--- config.mk ---
export PLATFORM = asap7
export DESIGN_NAME = elevator_request_scheduler
export DESIGN_NICKNAME = d
export VERILOG_FILES = /design/src/rtl/elevator_request_scheduler_pkg.sv /design/src/rtl/elevator_request_scheduler_button_sync_edge.sv /design/src/rtl/elevator_request_scheduler.sv
export SDC_FILE = /design/constraint.sdc
export NUM_CORES = 1
export LEC_CHECK = 0
export BUFFER_PORTS_ARGS = -buffer_cell BUFx2_ASAP7_75t_R
export CAP_MARGIN = 10
export CORE_ASPECT_RATIO = 2
export CORE_MARGIN = 2
export CORE_UTILIZATION = 30
export CORNER = BC
export DETAILED_ROUTE_END_ITERATION = 10
export SYNTH_ARGS = -nofsm -noshare
export SYNTH_HDL_FRONTEND = slang
export SYNTH_SLANG_ARGS = --single-unit
--- constraint.sdc ---
# times in ps, capacitances in fF
create_clock -name clk -period 830 [get_ports clk]
set_clock_uncertainty 10 [all_clocks]
set_input_delay 124.5 -clock clk [delete_from_list [all_inputs] [get_ports clk]]
set_output_delay 124.5 -clock clk [all_outputs]
set_load 1 [all_outputs]
--- src/rtl/elevator_request_scheduler_pkg.sv ---
// ---------------------------------------------------------------------------
// elevator_pkg
// Shared definitions for the elevator request scheduler and the elevator
// state machine it drives: floor-number width, scheduler state encoding and
// SCAN direction encoding.
// ---------------------------------------------------------------------------
package elevator_pkg;

    localparam int FLOOR_W = 4;

    typedef enum logic [1:0] {
        IDLE  = 2'b00,
        SERVE = 2'b01,
        DWELL = 2'b10
    } state_t;

    localparam logic DIR_UP   = 1'b0;
    localparam logic DIR_DOWN = 1'b1;

endpackage

--- src/rtl/elevator_request_scheduler_button_sync_edge.sv ---
// ---------------------------------------------------------------------------
// button_sync_edge
// Two-flop synchronizer per button bit followed by a rising-edge detector.
//
// Ports:
//   clk     - clock
//   rst_n   - asynchronous active-low reset
//   i_btn   - raw asynchronous button levels
//   o_rise  - one-cycle pulse per bit on a synchronized 0->1 transition
// ---------------------------------------------------------------------------
module button_sync_edge #(
    parameter int WIDTH = 10
) (
    input  logic             clk,
    input  logic             rst_n,
    input  logic [WIDTH-1:0] i_btn,
    output logic [WIDTH-1:0] o_rise
);

    logic [WIDTH-1:0] r_meta;
    logic [WIDTH-1:0] r_sync;
    logic [WIDTH-1:0] r_prev;
    logic [2:0]       r_arm;

    always_ff @(posedge clk or negedge rst_n) begin
        if (!rst_n) begin
            r_meta <= '0;
            r_sync <= '0;
            r_prev <= '0;
            r_arm  <= '0;
        end else begin
            r_meta <= i_btn;
            r_sync <= r_meta;
            r_prev <= r_sync;
            r_arm  <= {r_arm[1:0], 1'b1};
        end
    end

    // The pipeline comes out of reset all-zero, so a button held through reset
    // would look like a fresh press once it reaches r_sync. Edges are ignored
    // until the pipeline has been refilled from the live inputs; a held button
    // then needs a release and a new press to register.
    assign o_rise = (r_sync & ~r_prev) & {WIDTH{r_arm[2]}};

endmodule

--- src/rtl/elevator_request_scheduler.sv ---
// ---------------------------------------------------------------------------
// elevator_request_scheduler
// Captures hall/car call buttons into a pending-request register, selects the
// next target with a SCAN (collective-direction) policy, drives the target to
// the elevator state machine, clears requests as they are served and holds the
// door open for a dwell period at every stop.
//
// Ports:
//   clk                - clock
//   rst_n              - asynchronous active-low reset
//   i_call_btn         - raw button levels, bit i = floor i
//   i_current_floor    - floor reported by the elevator controller
//   i_elevator_idle    - elevator controller not moving
//   o_requested_floor  - target floor to the elevator controller
//   o_pending          - outstanding requests
//   o_door_open        - high during dwell
//   o_dir_down         - SCAN direction (0 = up, 1 = down)
//   o_busy             - scheduler not idle
// ---------------------------------------------------------------------------
module elevator_request_scheduler #(
    parameter int          NUM_FLOORS  = 10,
    parameter int          FLOOR_W     = elevator_pkg::FLOOR_W,
    parameter logic [31:0] DWELL_COUNT = 32'd50000000
) (
    input  logic                  clk,
    input  logic                  rst_n,
    input  logic [NUM_FLOORS-1:0] i_call_btn,
    input  logic [FLOOR_W-1:0]    i_current_floor,
    input  logic                  i_elevator_idle,
    output logic [FLOOR_W-1:0]    o_requested_floor,
    output logic [NUM_FLOORS-1:0] o_pending,
    output logic                  o_door_open,
    output logic                  o_dir_down,
    output logic                  o_busy
);

    import elevator_pkg::*;

    state_t                r_state;
    logic [NUM_FLOORS-1:0] r_pending;
    logic [FLOOR_W-1:0]    r_req;
    logic                  r_door;
    logic                  r_dir;
    logic                  r_busy;
    logic [31:0]           r_dwell_cnt;

    logic [NUM_FLOORS-1:0] w_rise;
    logic [NUM_FLOORS-1:0] w_cur_oh;
    logic [NUM_FLOORS-1:0] w_tgt_oh;
    logic [NUM_FLOORS-1:0] w_set;
    logic [NUM_FLOORS-1:0] w_clr;
    logic [NUM_FLOORS-1:0] w_pending_nxt;
    logic                  w_here;
    logic                  w_edge_here;
    logic                  w_have_above;
    logic                  w_have_below;
    logic [FLOOR_W-1:0]    w_above;
    logic [FLOOR_W-1:0]    w_below;
    logic                  w_arrive;
    logic                  w_dwell_done;

    button_sync_edge #(
        .WIDTH (NUM_FLOORS)
    ) u_btn (
        .clk    (clk),
        .rst_n  (rst_n),
        .i_btn  (i_call_btn),
        .o_rise (w_rise)
    );

    // Floor search. A current_floor outside the served range matches no bit,
    // so here stays 0 while above/below still resolve against it.
    always_comb begin
        w_cur_oh     = '0;
        w_tgt_oh     = '0;
        w_here       = 1'b0;
        w_edge_here  = 1'b0;
        w_have_above = 1'b0;
        w_have_below = 1'b0;
        w_above      = '0;
        w_below      = '0;
        // Descending scan: the last hit is the lowest floor above.
        for (int i = NUM_FLOORS - 1; i >= 0; i--) begin
            if (r_pending[i] && (FLOOR_W'(i) > i_current_floor)) begin
                w_have_above = 1'b1;
                w_above      = FLOOR_W'(i);
            end
        end
        // Ascending scan: the last hit is the highest floor below.
        for (int i = 0; i < NUM_FLOORS; i++) begin
            if (r_pending[i] && (FLOOR_W'(i) < i_current_floor)) begin
                w_have_below = 1'b1;
                w_below      = FLOOR_W'(i);
            end
            w_cur_oh[i] = (FLOOR_W'(i) == i_current_floor);
            w_tgt_oh[i] = (FLOOR_W'(i) == r_req);
        end
        w_here      = |(r_pending & w_cur_oh);
        w_edge_here = |(w_rise & w_cur_oh);
    end

    assign w_arrive     = (i_current_floor == r_req) && i_elevator_idle;
    assign w_dwell_done = (r_dwell_cnt == DWELL_COUNT - 32'd1);

    // Pending update: new edges set, served floors clear, clear wins per bit.
    // While idle, a press at the current floor is served straight away, so it
    // is cleared in the same cycle it would otherwise have become visible.
    // While the door is open, a press at that floor only extends the dwell.
    always_comb begin
        w_set = w_rise;
        w_clr = '0;
        case (r_state)
            IDLE: begin
                if (w_here || w_edge_here) begin
                    w_clr = w_cur_oh;
                end
            end
            SERVE: begin
                if (w_arrive) begin
                    w_clr = w_tgt_oh;
                end
            end
            DWELL: begin
                w_set = w_rise & ~w_cur_oh;
            end
            default: begin
                w_set = w_rise;
            end
        endcase
        w_pending_nxt = (r_pending | w_set) & ~w_clr;
    end

    always_ff @(posedge clk or negedge rst_n) begin
        if (!rst_n) begin
            r_state     <= IDLE;
            r_pending   <= '0;
            r_req       <= '0;
            r_door      <= 1'b0;
            r_dir       <= DIR_UP;
            r_busy      <= 1'b0;
            r_dwell_cnt <= '0;
        end else begin
            r_pending <= w_pending_nxt;
            case (r_state)
                IDLE: begin
                    // Keep the elevator parked where it is.
                    r_req <= i_current_floor;
                    if (w_here || w_edge_here) begin
                        r_state     <= DWELL;
                        r_door      <= 1'b1;
                        r_busy      <= 1'b1;
                        r_dwell_cnt <= '0;
                    end else if ((r_dir == DIR_UP) && w_have_above) begin
                        r_state <= SERVE;
                        r_req   <= w_above;
                        r_busy  <= 1'b1;
                    end else if (w_have_below) begin
                        r_state <= SERVE;
                        r_req   <= w_below;
                        r_dir   <= DIR_DOWN;
                        r_busy  <= 1'b1;
                    end else if (w_have_above) begin
                        r_state <= SERVE;
                        r_req   <= w_above;
                        r_dir   <= DIR_UP;
                        r_busy  <= 1'b1;
                    end
                end
                SERVE: begin
                    if (w_arrive) begin
                        r_state     <= DWELL;
                        r_door      <= 1'b1;
                        r_dwell_cnt <= '0;
                    end else if ((r_dir == DIR_UP) && w_have_above && (w_above < r_req)) begin
                        // Closer stop in the direction of travel.
                        r_req <= w_above;
                    end else if ((r_dir == DIR_DOWN) && w_have_below && (w_below > r_req)) begin
                        r_req <= w_below;
                    end
                end
                DWELL: begin
                    if (w_edge_here) begin
                        r_dwell_cnt <= '0;
                    end else if (w_dwell_done) begin
                        r_state <= IDLE;
                        r_door  <= 1'b0;
                        r_busy  <= 1'b0;
                    end else begin
                        r_dwell_cnt <= r_dwell_cnt + 32'd1;
                    end
                end
                default: begin
                    r_state <= IDLE;
                    r_door  <= 1'b0;
                    r_busy  <= 1'b0;
                end
            endcase
        end
    end

    assign o_requested_floor = r_req;
    assign o_pending         = r_pending;
    assign o_door_open       = r_door;
    assign o_dir_down        = r_dir;
    assign o_busy            = r_busy;

endmodule

* Yosys cells after proc, flatten, opt, wreduce, memory -nomap -nowiden
Index checks and enable logic that the tools add are counted.
** Word-level totals
- Flip-flop bits (word level) :: 84
- Input port bits :: 17
- Output and inout bits :: 17
** Operators by class
- Add/sub/neg operators :: 1
- Order comparisons :: 21
- Equal/unequal tests :: 30
- Mux-type cells :: 74
- Bitwise operators :: 14
- Reductions and logical operators :: 39
** Operator list (number)
- $mux 32 :: 4
- $mux 4 :: 24
- $pmux 32 s3 :: 1
- $and 10x10->10 :: 6
- $add 32x1->32 const B :: 1
- $eq 3x4->1 const A :: 8
- $eq 32x26->1 const B :: 1
- $mux 1 :: 30
- $mux 10 :: 3
- $not 10->10 :: 3
- $logic_and 1x1->1 :: 24
- $pmux 10 s2 :: 1
- $reduce_and 4->1 :: 5
- $reduce_or 10->1 :: 2
- $eq 2x4->1 const A :: 4
- $eq 4x4->1 const A :: 4
- $gt 3x4->1 const A :: 4
- $lt 3x4->1 const A :: 4
- $mux 2 :: 7
- $ne 2x2->1 const B :: 5
- $or 10x10->10 :: 1
- $eq 1x4->1 const A :: 2
- $gt 2x4->1 const A :: 2
- $gt 4x4->1 const A :: 2
- other kinds (21) :: 31

* Longest topological paths before layout
Gate-level depths: netlist of run 1.
- Depth after elaboration :: 18
- Mapped depth :: 11
- Depth with buffers taken out :: 9

* Hierarchy
From an unflattened synthesis of run 1, not the netlist that was laid out.
** Unflattened totals
- Cell total of the unflattened synthesis :: 514
- Area, all modules :: 72.885 um^2
** Modules (own cells, without submodules)
- elevator_request_scheduler :: instances 1, cells an instance 447, area each 58.116 um^2
- button_sync_edge :: instances 1, cells an instance 67, area each 14.770 um^2

* Worst setup path before layout of run 1
No wires, ideal clock.
- Path kind :: input -> register
- From :: input i_current_floor[3]
- To :: register r_dwell_cnt[31]
- Library setup time :: 14.6 ps
- Arrival :: 364.5 ps
- Required time :: 805.4 ps
- Setup slack :: 440.9 ps
- Stages :: 11
- Cell sequence :: BUFx3 > INVx1 > BUFx2 > OR4x1 > AND5x2 > AOI211x1 > AOI211x1 > BUFx3 > OR5x1 > XOR2x2 > AND2x4
** Between the ends
- Word-level cells in the longest chain between the ends :: 6
- Elaborated cells between the ends (all ways) :: 23
- Those cells by class :: eq/ne: 13; mux: 2; bitwise: 2; reduce/logical: 6
** Ends and longest elaborated chain
- from (decl) :: line elevator_request_scheduler.sv:28 : input logic [FLOOR_W-1:0] i_current_floor,
- $eq 1x4->1 (tied with other cells) :: line elevator_request_scheduler.sv:95 : w_cur_oh[i] = (FLOOR_W'(i) == i_current_floor);
- $and 10x10->10, on equally long branches :: line elevator_request_scheduler.sv:98, elevator_request_scheduler.sv:99
- $reduce_or 10->1, on equally long branches :: line elevator_request_scheduler.sv:98, elevator_request_scheduler.sv:99
- $logic_or 1x1->1 :: line elevator_request_scheduler.sv:148 : if (w_here || w_edge_here) begin
- $ne 2x2->1 (no source line)
- $reduce_and 4->1 (no source line)
- to (signal assigned) :: line elevator_request_scheduler.sv:189 : r_dwell_cnt <= r_dwell_cnt + 32'd1;
- to (decl) :: line elevator_request_scheduler.sv:45 : logic [31:0] r_dwell_cnt;
Several ways; a longest one is shown, not always the timed one.
A chain may end at the register's enable or synchronous reset.

* Worst setup path after layout of run 1
- From :: input i_current_floor[3]
- To :: register r_dwell_cnt[11]
Same word-level chain as after synthesis.

==> metrics, run 1 <==
Arr. time, crit path=525 ps; fraction of final layout cells sized beyond drive strength 1=0.2154; critical path type=in2reg; Placer Congestion=between 0.5 and 0.6; fin crit period=506.1 ps; Die H=26.42 um; Max Cap Viol=0; WL/cell=~2.1 um; Worst IR Drop VDD=0.001814 V; vias per cell=around 6.5; Slew @ Worst Pin=about 190 ps; Slew HR=0.3980; router iterations before antenna repair=4; smallest hold slack=20.97 ps; Setup Buffers After CTS=0; sequential share of the synthesized area=0.4221; # port buffers=33; Setup TNS=0 ps; antenna viol nets, final=0; Leak=41.31 nW; Min-Delay Path Class=reg2reg; final hold violations=0; CTS Sinks=84; sequential cell area=between 30 and 40 um2; Die W=15.21 um; synthesized instance count=546; Iter 0 DRT Violations=219; post-synth top area cell=DFFASRHQNx1; pwr/cell area=5772 nW/um2; Ys Warns=1; first-pass GRT wire length=roughly 2600 um; Synth Cell Area=about 75 um2; commonest cells after routing, fill and taps aside=85 x TIEHIx1, 84 x DFFASRHQNx1, 70 x INVx1, 42 x OR3x1, 36 x AO21x1; Seq cells post-synth=84; Layout Area Growth over Synthesis=14.61%; Max H-tree Level=3; Placed Cells=~800; DR vias=5317; DRC=0; RSZ-0062 raised after global routing=no; Core ar.=between 200 and 250 um2; area of the multi-input gates=37.91 um2; top post-synthesis cells by area=DFFASRHQNx1 42%, OR3x1 4.9%, AO21x1 4.2%, INVx1 4.1%, AND3x1 3.7%; Slew Viols, Final=0; Routed Wire Length=1704 um; diodes inserted=0; Worst Setup Start Kind=input port; commonest non-fill, non-tap cell in the layout=TIEHIx1; Critical Path Sink Type=flop; CP required=849 ps; Skew-Pair Late Insertion Delay=43 ps; Worst-path clk slew=14 ps; maximum clock rate=1976 MHz; CTS tree=built; initial core utilization=0.3063; hold_buf cts=0; Top Metal Used=M5; CTS buffer count=9; post-CTS sizing=0; # nets final=662; Cell variety after synth=45; M3 Wirelength=roughly 1000 um; CTS Buffer Depth=2; final period utilization=0.6098; final setup fails=0; largest net degree at the start of global routing=62; fraction of registers with async set/reset=1.000; Mapped Avg Cell Area=0.1382 um2; status=finished clean; post-route insts no fill=814; wire length on M2=538 um; ys flop type=DFFASRHQNx1; vias in the first global route=4971; worst-path maximum fanout=30; Congestion Overflow GR=0; share of Yosys cell area claimed by the top area cell type=0.4221; Post-DP HPWL=1310 um; fillcell total=1229; Die ar.=402.0 um2; clk root buf=BUFx8; M4 Wirelength=101 um; Cell Rows=82; GRT Total Usage=0.05170; I/O pin cnt=34
==> per-stage QoR <==
| stage | area, um2 | utilization | total power, W | setup WS (ps) |
|---|---|---|---|---|
| after global routing | 86.46 | 0.3511 | 0.0005192 | 314.5 |
| after global placement | 83.95 | 0.3409 | 0.0003826 | 294.4 |
| after CTS | 86.46 | 0.3511 | 0.0005029 | 332.5 |
| after floorplan | 79.11 | - | 0.0003509 | 440.9 |
| final | 86.46 | 0.3511 | 0.0004991 | 323.9 |
| after detailed placement | 83.95 | 0.3409 | 0.0003834 | 288.9 |
==> sequential cells by signal, summed over array words and instances (netlist names) <==
name               cells
u_btn.r_meta          10
u_btn.r_arm            3
r_state                2
o_requested_floor      4
o_door_open            1
r_dwell_cnt           32
u_btn.r_prev          10
o_pending             10
o_busy                 1
u_btn.r_sync          10
o_dir_down             1
==> kinds of logic (layout without fill, tap and decap cells) <==
logic type,Yosys count,count (layout),synth area share
AND/OR/NAND/NOR,217,217,0.2756
AO/OA/AOI/OAI,130,130,0.2006
buffers and inverters,102,122,0.07480
flip-flops,84,84,0.4221
XOR/XNOR,12,12,0.02629
other,1,85,0.0005798
==> where the power goes <==
group / internal, W / leakage (nW) / switching, W
Sequential: 0.000138 / 9.49 / 0.0000324
Combinational: 0.0000931 / 29.9 / 0.000116
Clock: 0.0000593 / 1.94 / 0.0000596
Total: 0.000291 / 41.3 / 0.000208
==> cell usage after synthesis (5+ instances only) <==
| cell | n |
|---|---|
| AND2x2 | 27 |
| AND3x1 | 32 |
| AND4x1 | 12 |
| AO21x1 | 36 |
| AO32x1 | 10 |
| AOI211x1 | 5 |
| AOI21x1 | 13 |
| BUFx2 | 21 |
| BUFx3 | 8 |
| DFFASRHQNx1 | 84 |
| INVx1 | 70 |
| NAND2x1 | 26 |
| NAND3x1 | 5 |
| NOR2x1 | 22 |
| OA211x2 | 7 |
| OA21x2 | 15 |
| OA22x2 | 6 |
| OAI21x1 | 18 |
| OAI22x1 | 6 |
| OR2x2 | 12 |
| OR3x1 | 42 |
| OR4x1 | 23 |
| XOR2x2 | 7 |
==> per-layer routing <==
| layer | vias up | global-route usage |
|---|---|---|
| M1 | 2016 | - |
| M2 | 3033 | 0.09102 |
| M3 | 235 | 0.1236 |
| M4 | 33 | 0.01387 |
| M5 | 0 | 0.01892 |
| M6 | 0 | 0 |
| M7 | - | 0 |
==> worst max-delay path: stages <==
cell and delay, ps:
BUFx2 40, INVx1 55, OR4x1 29, OA22x2 18, AND4x2 33, AOI211x1 57, AOI211x1 21, BUFx3 33
OR2x2 50, OA21x2 27, AND2x2 14
==> layout make-up <==
cell class	instances	area share
Multi-Input combinational cell	359	0.4384
Sequential cell	84	0.3683
Tap cell	164	0.05531
Tie cell	85	0.04300
Inverter	71	0.03609
Timing Repair Buffer	35	0.02985
Clock buffer	10	0.02024
Clock inverter	6	0.008769
==> path summary, 6_finish.rpt <==
check / to / slack, ps / depth (start not counted) / start
min in group asynchronous: o_pending[6] / 81 / 1 / rst_n
max: r_dwell_cnt[11] / 324 / 11 / i_current_floor[3]
max reg2reg: r_dwell_cnt[11] / 435 / 9 / u_btn.r_arm[2]
min: u_btn.r_sync[7] / 21 / 1 / u_btn.r_meta[7]
min reg2reg: u_btn.r_sync[7] / 21 / 1 / u_btn.r_meta[7]
max in group asynchronous: r_dwell_cnt[12] / 624 / 2 / rst_n
No activity file was read; power rests on OpenSTA's default activity.
==> inputs of run 2 (changes only) <==
==> constraint.sdc (replaced) <==
# times in ps, capacitances in fF
create_clock -name clk -period 460 [get_ports clk]
set_clock_uncertainty 10 [all_clocks]
set_input_delay 69 -clock clk [delete_from_list [all_inputs] [get_ports clk]]
set_output_delay 69 -clock clk [all_outputs]
set_load 1 [all_outputs]
==> run 2 against run 1 <==
Effect of this change:
- routed wire length up 2.3%
- clock power up 81%
- sequential share of layout area down 0.12 points
- global-route usage up 0.14 points
- design area up 0.34%
- register-to-register slack worse by 320 ps
- via count up 1.4%
- critical endpoint is now o_requested_floor[1]
- setup slack worse by 230 ps
- hold slack worse by 8.2 ps
- sequential power up 80%
- critical path type unchanged
- clock-buffer cell count down 1
==> metrics, run 2 (synthesis results as in run 1) <==
Design Power=0.0009040 W (was 0.0004991 W); fin crit period=367.5 ps; CP bufs+invs=1 (was 3); max reg flops=32 (unchanged); Leak=41.58 nW (was 41.31 nW); Post-DP HPWL=1339 um (was 1310 um); CTS Buffer Depth=2 (unchanged); Design Area, Final=86.75 um2 (was 86.46 um2); cell mode on critical path=OA211x2 (was AOI211x1); maximum clock rate=2721 MHz; hold_buf cts=0 (unchanged); delay-heaviest family, CP=compound AO/OA/AOI/OAI gates (was buffers and inverters); Slew HR=0.3976 (was 0.3980); initial core utilization=0.3063 (unchanged); Worst Setup Start Kind=input port (unchanged); CTS Sinks=84 (unchanged); post-route insts no fill=817 (was 814); Die H=26.42 um (unchanged); Largest Register=r_dwell_cnt (unchanged); # nets final=665 (was 662); Worst-path clk slew=16 ps (was 14 ps); final period utilization=0.7989; critical path type=in2reg (unchanged); router iterations before antenna repair=4 (unchanged); Placer Congestion=0.5807 (was 0.5653); largest net degree at the start of global routing=44 (was 62); commonest cells after routing, fill and taps aside=85 x TIEHIx1, 84 x DFFASRHQNx1, 70 x INVx1, 42 x OR3x1, 36 x AO21x1 (unchanged); wire length on M2=579 um (was 538 um); RSZ-0062 raised after global routing=no (unchanged); WL/cell=2.135 um (was 2.093 um); status=finished clean (unchanged); Die ar.=402.0 um2 (unchanged); vias per cell=6.600 (was 6.532); diodes inserted=0 (unchanged); DRC=0 (unchanged); pwr/cell area=10420 nW/um2 (was 5772 nW/um2); M4 Wirelength=91 um (was 101 um); Worst IR Drop VDD=0.003048 V (was 0.001814 V); CTS buffer count=9 (unchanged); M3 Wirelength=997 um (was 1005 um); Congestion Overflow GR=0 (unchanged); Cell Area, Placed=84.27 um2 (was 83.95 um2); Slew Viols, Final=0 (unchanged); Max Cap Viol=0 (unchanged); Max H-tree Level=3 (unchanged); area of the multi-input gates=37.91 um2 (unchanged); post-CTS sizing=0 (unchanged); vias in the first global route=4968 (was 4971); sequential cell area=31.84 um2 (unchanged); final hold violations=0 (unchanged); final setup fails=0 (unchanged); I/O pin cnt=34 (unchanged); commonest non-fill, non-tap cell in the layout=TIEHIx1 (unchanged); crit-path cells=BUFx2 -> OR5x1 -> OA211x2 -> AND4x2 -> XNOR2x1 -> OA211x2 -> AOI21x1 -> OA31x2 -> AND4x1 -> AO21x2 (was BUFx2 -> INVx1 -> OR4x1 -> OA22x2 -> AND4x2 -> AOI211x1 -> AOI211x1 -> BUFx3 -> OR2x2 -> OA21x2 -> AND2x2); first-pass GRT wire length=2682 um (was 2620 um); CP required=478 ps (was 849 ps); DR vias=5392 (was 5317); Slew @ Worst Pin=192.8 ps (was 192.6 ps); Placed Cells=801 (was 798); Layout Area Growth over Synthesis=15.00% (was 14.61%); Min-Delay Path Class=in2reg (was reg2reg); Routed Wire Length=1744 um (was 1704 um); clk root buf=BUFx8 (unchanged); Arr. time, crit path=386 ps (was 525 ps); max incr delay on CP=62 ps (was 57 ps); Iter 0 DRT Violations=176 (was 219); Skew-Pair Late Insertion Delay=44 ps (was 43 ps); Setup TNS=0 ps (unchanged); Core ar.=246.3 um2 (unchanged); antenna viol nets, final=0 (unchanged); # port buffers=33 (unchanged); worst-path maximum fanout=28 (was 30); GRT Total Usage=0.05309 (was 0.05170); Setup Buffers After CTS=0 (unchanged); Critical Path Sink Type=flop (unchanged); Cell Rows=82 (unchanged); CTS tree=built (unchanged); post-route core utilization=0.3522 (was 0.3511); CP max stage cell=OR5x1 (was AOI211x1); Die W=15.21 um (unchanged); fraction of final layout cells sized beyond drive strength 1=0.2190 (was 0.2154); fillcell total=1238 (was 1229)
run 2: cell types whose count changed in the layout (fill, tap and decap cells not counted):
cell	delta
BUFx3	+2
BUFx6f	+1
BUFx8	-1
INVx3	-1
INVx4	-1
INVx5	+3
run 2: final cells by class:
| cell class | instances | area share |
|---|---|---|
| Inverter | 71 | 0.03597 |
| Clock buffer | 9 | 0.01815 |
| Tap cell | 164 | 0.05513 |
| Tie cell | 85 | 0.04286 |
| Multi-Input combinational cell | 359 | 0.4370 |
| Clock inverter | 7 | 0.01042 |
| Sequential cell | 84 | 0.3671 |
| Timing Repair Buffer | 38 | 0.03345 |
run 2: stage by stage:
stage	hold slack (ps)	setup WS (ps)
floorplan	20.83	126.4
global placement	20.90	55.90
detailed placement	21.20	53.67
CTS	10.67	98.77
global route	8.952	85.77
finish	12.82	92.51
run 2: report_power, final:
group | switching, W | internal [W]
clock | 0.000114 | 0.000100
sequential | 0.0000592 | 0.000249
combinational | 0.000211 | 0.000170
run 2: path summary, 6_finish.rpt:
path	cells past startpoint	slack, ps	from	end
setup / recovery	10	93	i_current_floor[1]	o_requested_floor[1]
hold / removal	1	13	i_call_btn[7]	u_btn.r_meta[7]
setup reg to reg	9	113	o_pending[1]	o_requested_floor[1]
hold reg to reg	1	19	u_btn.r_meta[5]	u_btn.r_sync[5]
max in group asynchronous	2	336	rst_n	o_pending[3]
min in group asynchronous	1	36	rst_n	o_requested_floor[0]
run 2: layer usage:
layer  up-vias  track usage  share of wire
M1        2022            -              -
M2        3099      0.09633           0.33
M3         231       0.1240           0.57
M4          40      0.01220          0.052
M5           0      0.02237          0.044
M6           0            0              0
M7           -            0              0
==> inputs of run 3 (changes only) <==
==> constraint.sdc (replaced) <==
# times in ps, capacitances in fF
create_clock -name clk -period 345 [get_ports clk]
set_clock_uncertainty 10 [all_clocks]
set_input_delay 51.75 -clock clk [delete_from_list [all_inputs] [get_ports clk]]
set_output_delay 51.75 -clock clk [all_outputs]
set_load 1 [all_outputs]
==> run 3 against run 2 <==
Effect of this change:
- hold slack lost 5.0 ps
- critical endpoint is now r_dwell_cnt[21]
- die area is the same
- highest routed layer unchanged
- largest power group unchanged
- combinational power grew 54%
- core utilization grew 1.8 points
==> metrics, run 3 (synthesis results as in run 1) <==
CP required=363 ps (was 478 ps); DRC=0 (unchanged); DR vias=5520 (was 5392); Placer Congestion=0.5908 (was 0.5807); Switching Share=0.4167 (was 0.4252); Slew HR=0.7231 (was 0.3976); largest net degree at the start of global routing=43 (was 44); GRT Total Usage=0.05379 (was 0.05309); final hold violations=0 (unchanged); fraction of final layout cells sized beyond drive strength 1=0.2714 (was 0.2190); Cell Rows=82 (unchanged); Skew-Pair Late Insertion Delay=44 ps (about the same); commonest non-fill, non-tap cell in the layout=TIEHIx1 (unchanged); CTS Sinks=84 (unchanged); commonest cells after routing, fill and taps aside=85 x TIEHIx1, 84 x DFFASRHQNx1, 70 x INVx1, 44 x BUFx2, 42 x OR3x1 (was 85 x TIEHIx1, 84 x DFFASRHQNx1, 70 x INVx1, 42 x OR3x1, 36 x AO21x1); CTS Buffer Depth=2 (unchanged); # nets final=712 (was 665); Worst-path clk slew=15 ps (was 16 ps); critical path type=reg2reg (was in2reg); CTS buffer count=9 (unchanged); Routed Wire Length=1768 um (was 1744 um); antenna viol nets, final=0 (unchanged); worst-path maximum fanout=23 (was 28); M3 Wirelength=1043 um (was 997 um); diodes inserted=0 (unchanged); Pint=0.0007286 W (was 0.0005196 W); Die W=15.21 um (unchanged); Clock power frac=0.229 (was 0.238); Top Metal Used=M5 (unchanged); Worst IR Drop VDD=0.004368 V (was 0.003048 V); Die H=26.42 um (unchanged); max reg flops=32 (unchanged); M4 Wirelength=94 um (was 91 um); switching pwr=0.0005205 W (was 0.0003844 W); fin crit period=about 340 ps; sequential share of power=0.303 (was 0.341); Design Power=0.001249 W (was 0.0009040 W); pwr/cell area=13690 nW/um2 (was 10420 nW/um2); final setup fails=0 (unchanged); maximum clock rate=between 2000 and 3000 MHz; vias per cell=6.389 (was 6.600); post-CTS sizing=0 (unchanged); Slew Viols, Final=0 (unchanged); Iter 0 DRT Violations=123 (was 176); Congestion Overflow GR=0 (unchanged); I/O pin cnt=34 (unchanged); Setup TNS=0 ps (unchanged); Layout Area Growth over Synthesis=20.95% (was 15.00%); Critical Path Sink Type=flop (unchanged); Largest Register=r_dwell_cnt (unchanged); Min-Delay Path Class=in2async (was in2reg); WL/cell=2.046 um (was 2.135 um); vias in the first global route=5135 (was 4968); Core ar.=246.3 um2 (unchanged); Leak=45.82 nW (was 41.58 nW); Worst Setup Start Kind=flop (was input port); Logic pwr share=0.468 (was 0.421); Arr. time, crit path=356 ps (was 386 ps); initial core utilization=0.3063 (unchanged); first-pass GRT wire length=2721 um (was 2682 um); wire length on M2=570 um (was 579 um); CTS tree=built (unchanged); Slew @ Worst Pin=88.60 ps (was 192.8 ps); Setup WS pre-CTS=-10.48 ps (was 53.67 ps); clk root buf=BUFx8 (unchanged); Max H-tree Level=3 (unchanged); router iterations before antenna repair=4 (unchanged); setup slack after layout=7.761 ps (was 92.51 ps); Post-DP HPWL=1395 um (was 1339 um); final period utilization=0.9775; Die ar.=402.0 um2 (unchanged); status=finished clean (unchanged); Max Cap Viol=0 (unchanged); # port buffers=33 (unchanged)
-- run 3: cell types whose count changed in the layout (fill, tap and decap cells not counted) --
| cell | delta |
|---|---|
| INVx3 | +1 |
| BUFx2 | +11 |
| CKINVDCx5p33 | +1 |
| BUFx6f | +6 |
| BUFx3 | +30 |
| INVx5 | -2 |
-- run 3: layer usage --
layer | up-vias | track usage
M3 | 209 | 0.1300
M1 | 2116 | -
M2 | 3166 | 0.09435
M4 | 29 | 0.01328
M5 | 0 | 0.01931
M7 | - | 0
M6 | 0 | 0
-- run 3: repair_timing --
item / in CTS / in global routing
setup buffers: 0 / 2
hold buffers: 11 / 0
endpoints found under the setup margin: 0 / 3
endpoints found under the hold margin: 14 / 0
-- run 3: final timing paths --
path | slack (ps) | from | depth (start not counted) | to
min | 8 | rst_n | 2 | o_requested_floor[0]
min in group clk | 8 | i_call_btn[7] | 2 | u_btn.r_meta[7]
max | 8 | r_dwell_cnt[2] | 11 | r_dwell_cnt[21]
max in group asynchronous | 248 | rst_n | 3 | r_state[0]
max reg2reg | 8 | r_dwell_cnt[2] | 11 | r_dwell_cnt[21]
min reg2reg | 19 | u_btn.r_arm[1] | 1 | u_btn.r_arm[2]
-- run 3: layout make-up --
cell class,instances,area (um2)
clock buffers,9,1.575
tie cells,85,3.718
inverters,71,3.120
clock inverters,7,1.094
repair buffers,85,7.203
fillers,1215,155.0
flip-flops and latches,84,31.84
well taps,164,4.782
multi-input cells,359,37.91
-- run 3: power groups by stage --
stage | logic [W] | registers (W) | clock network (W)
CTS | 0.000583 | 0.000380 | 0.000292
global placement | 0.000579 | 0.000386 | 0
floorplan | 0.000477 | 0.000368 | 0
global route | 0.000611 | 0.000382 | 0.000302
finish | 0.000585 | 0.000379 | 0.000286
detailed placement | 0.000580 | 0.000386 | 0
-- run 3: per-stage QoR --
step	std cells	util	cell area, um2	hold slack, ps
4_1_cts	862	0.3698	91.07	5.942
6_report	864	0.3705	91.24	7.819
5_1_grt	864	0.3705	91.24	5.958
2_1_floorplan	630	-	79.11	20.83
3_5_place_dp	835	0.3557	87.60	21.10
3_3_place_gp	835	0.3557	87.60	20.90
-- run 3: critical path, stage by stage, from the launching register on --
cell         delay [ps]
DFFASRHQNx1          49
OR4x1                33
OR3x1                30
OR2x2                24
OR5x1                32
OA31x2               21
AOI211x1             14
BUFx6f               21
OR2x2                28
BUFx3                24
OAI21x1              13
AOI21x1              11
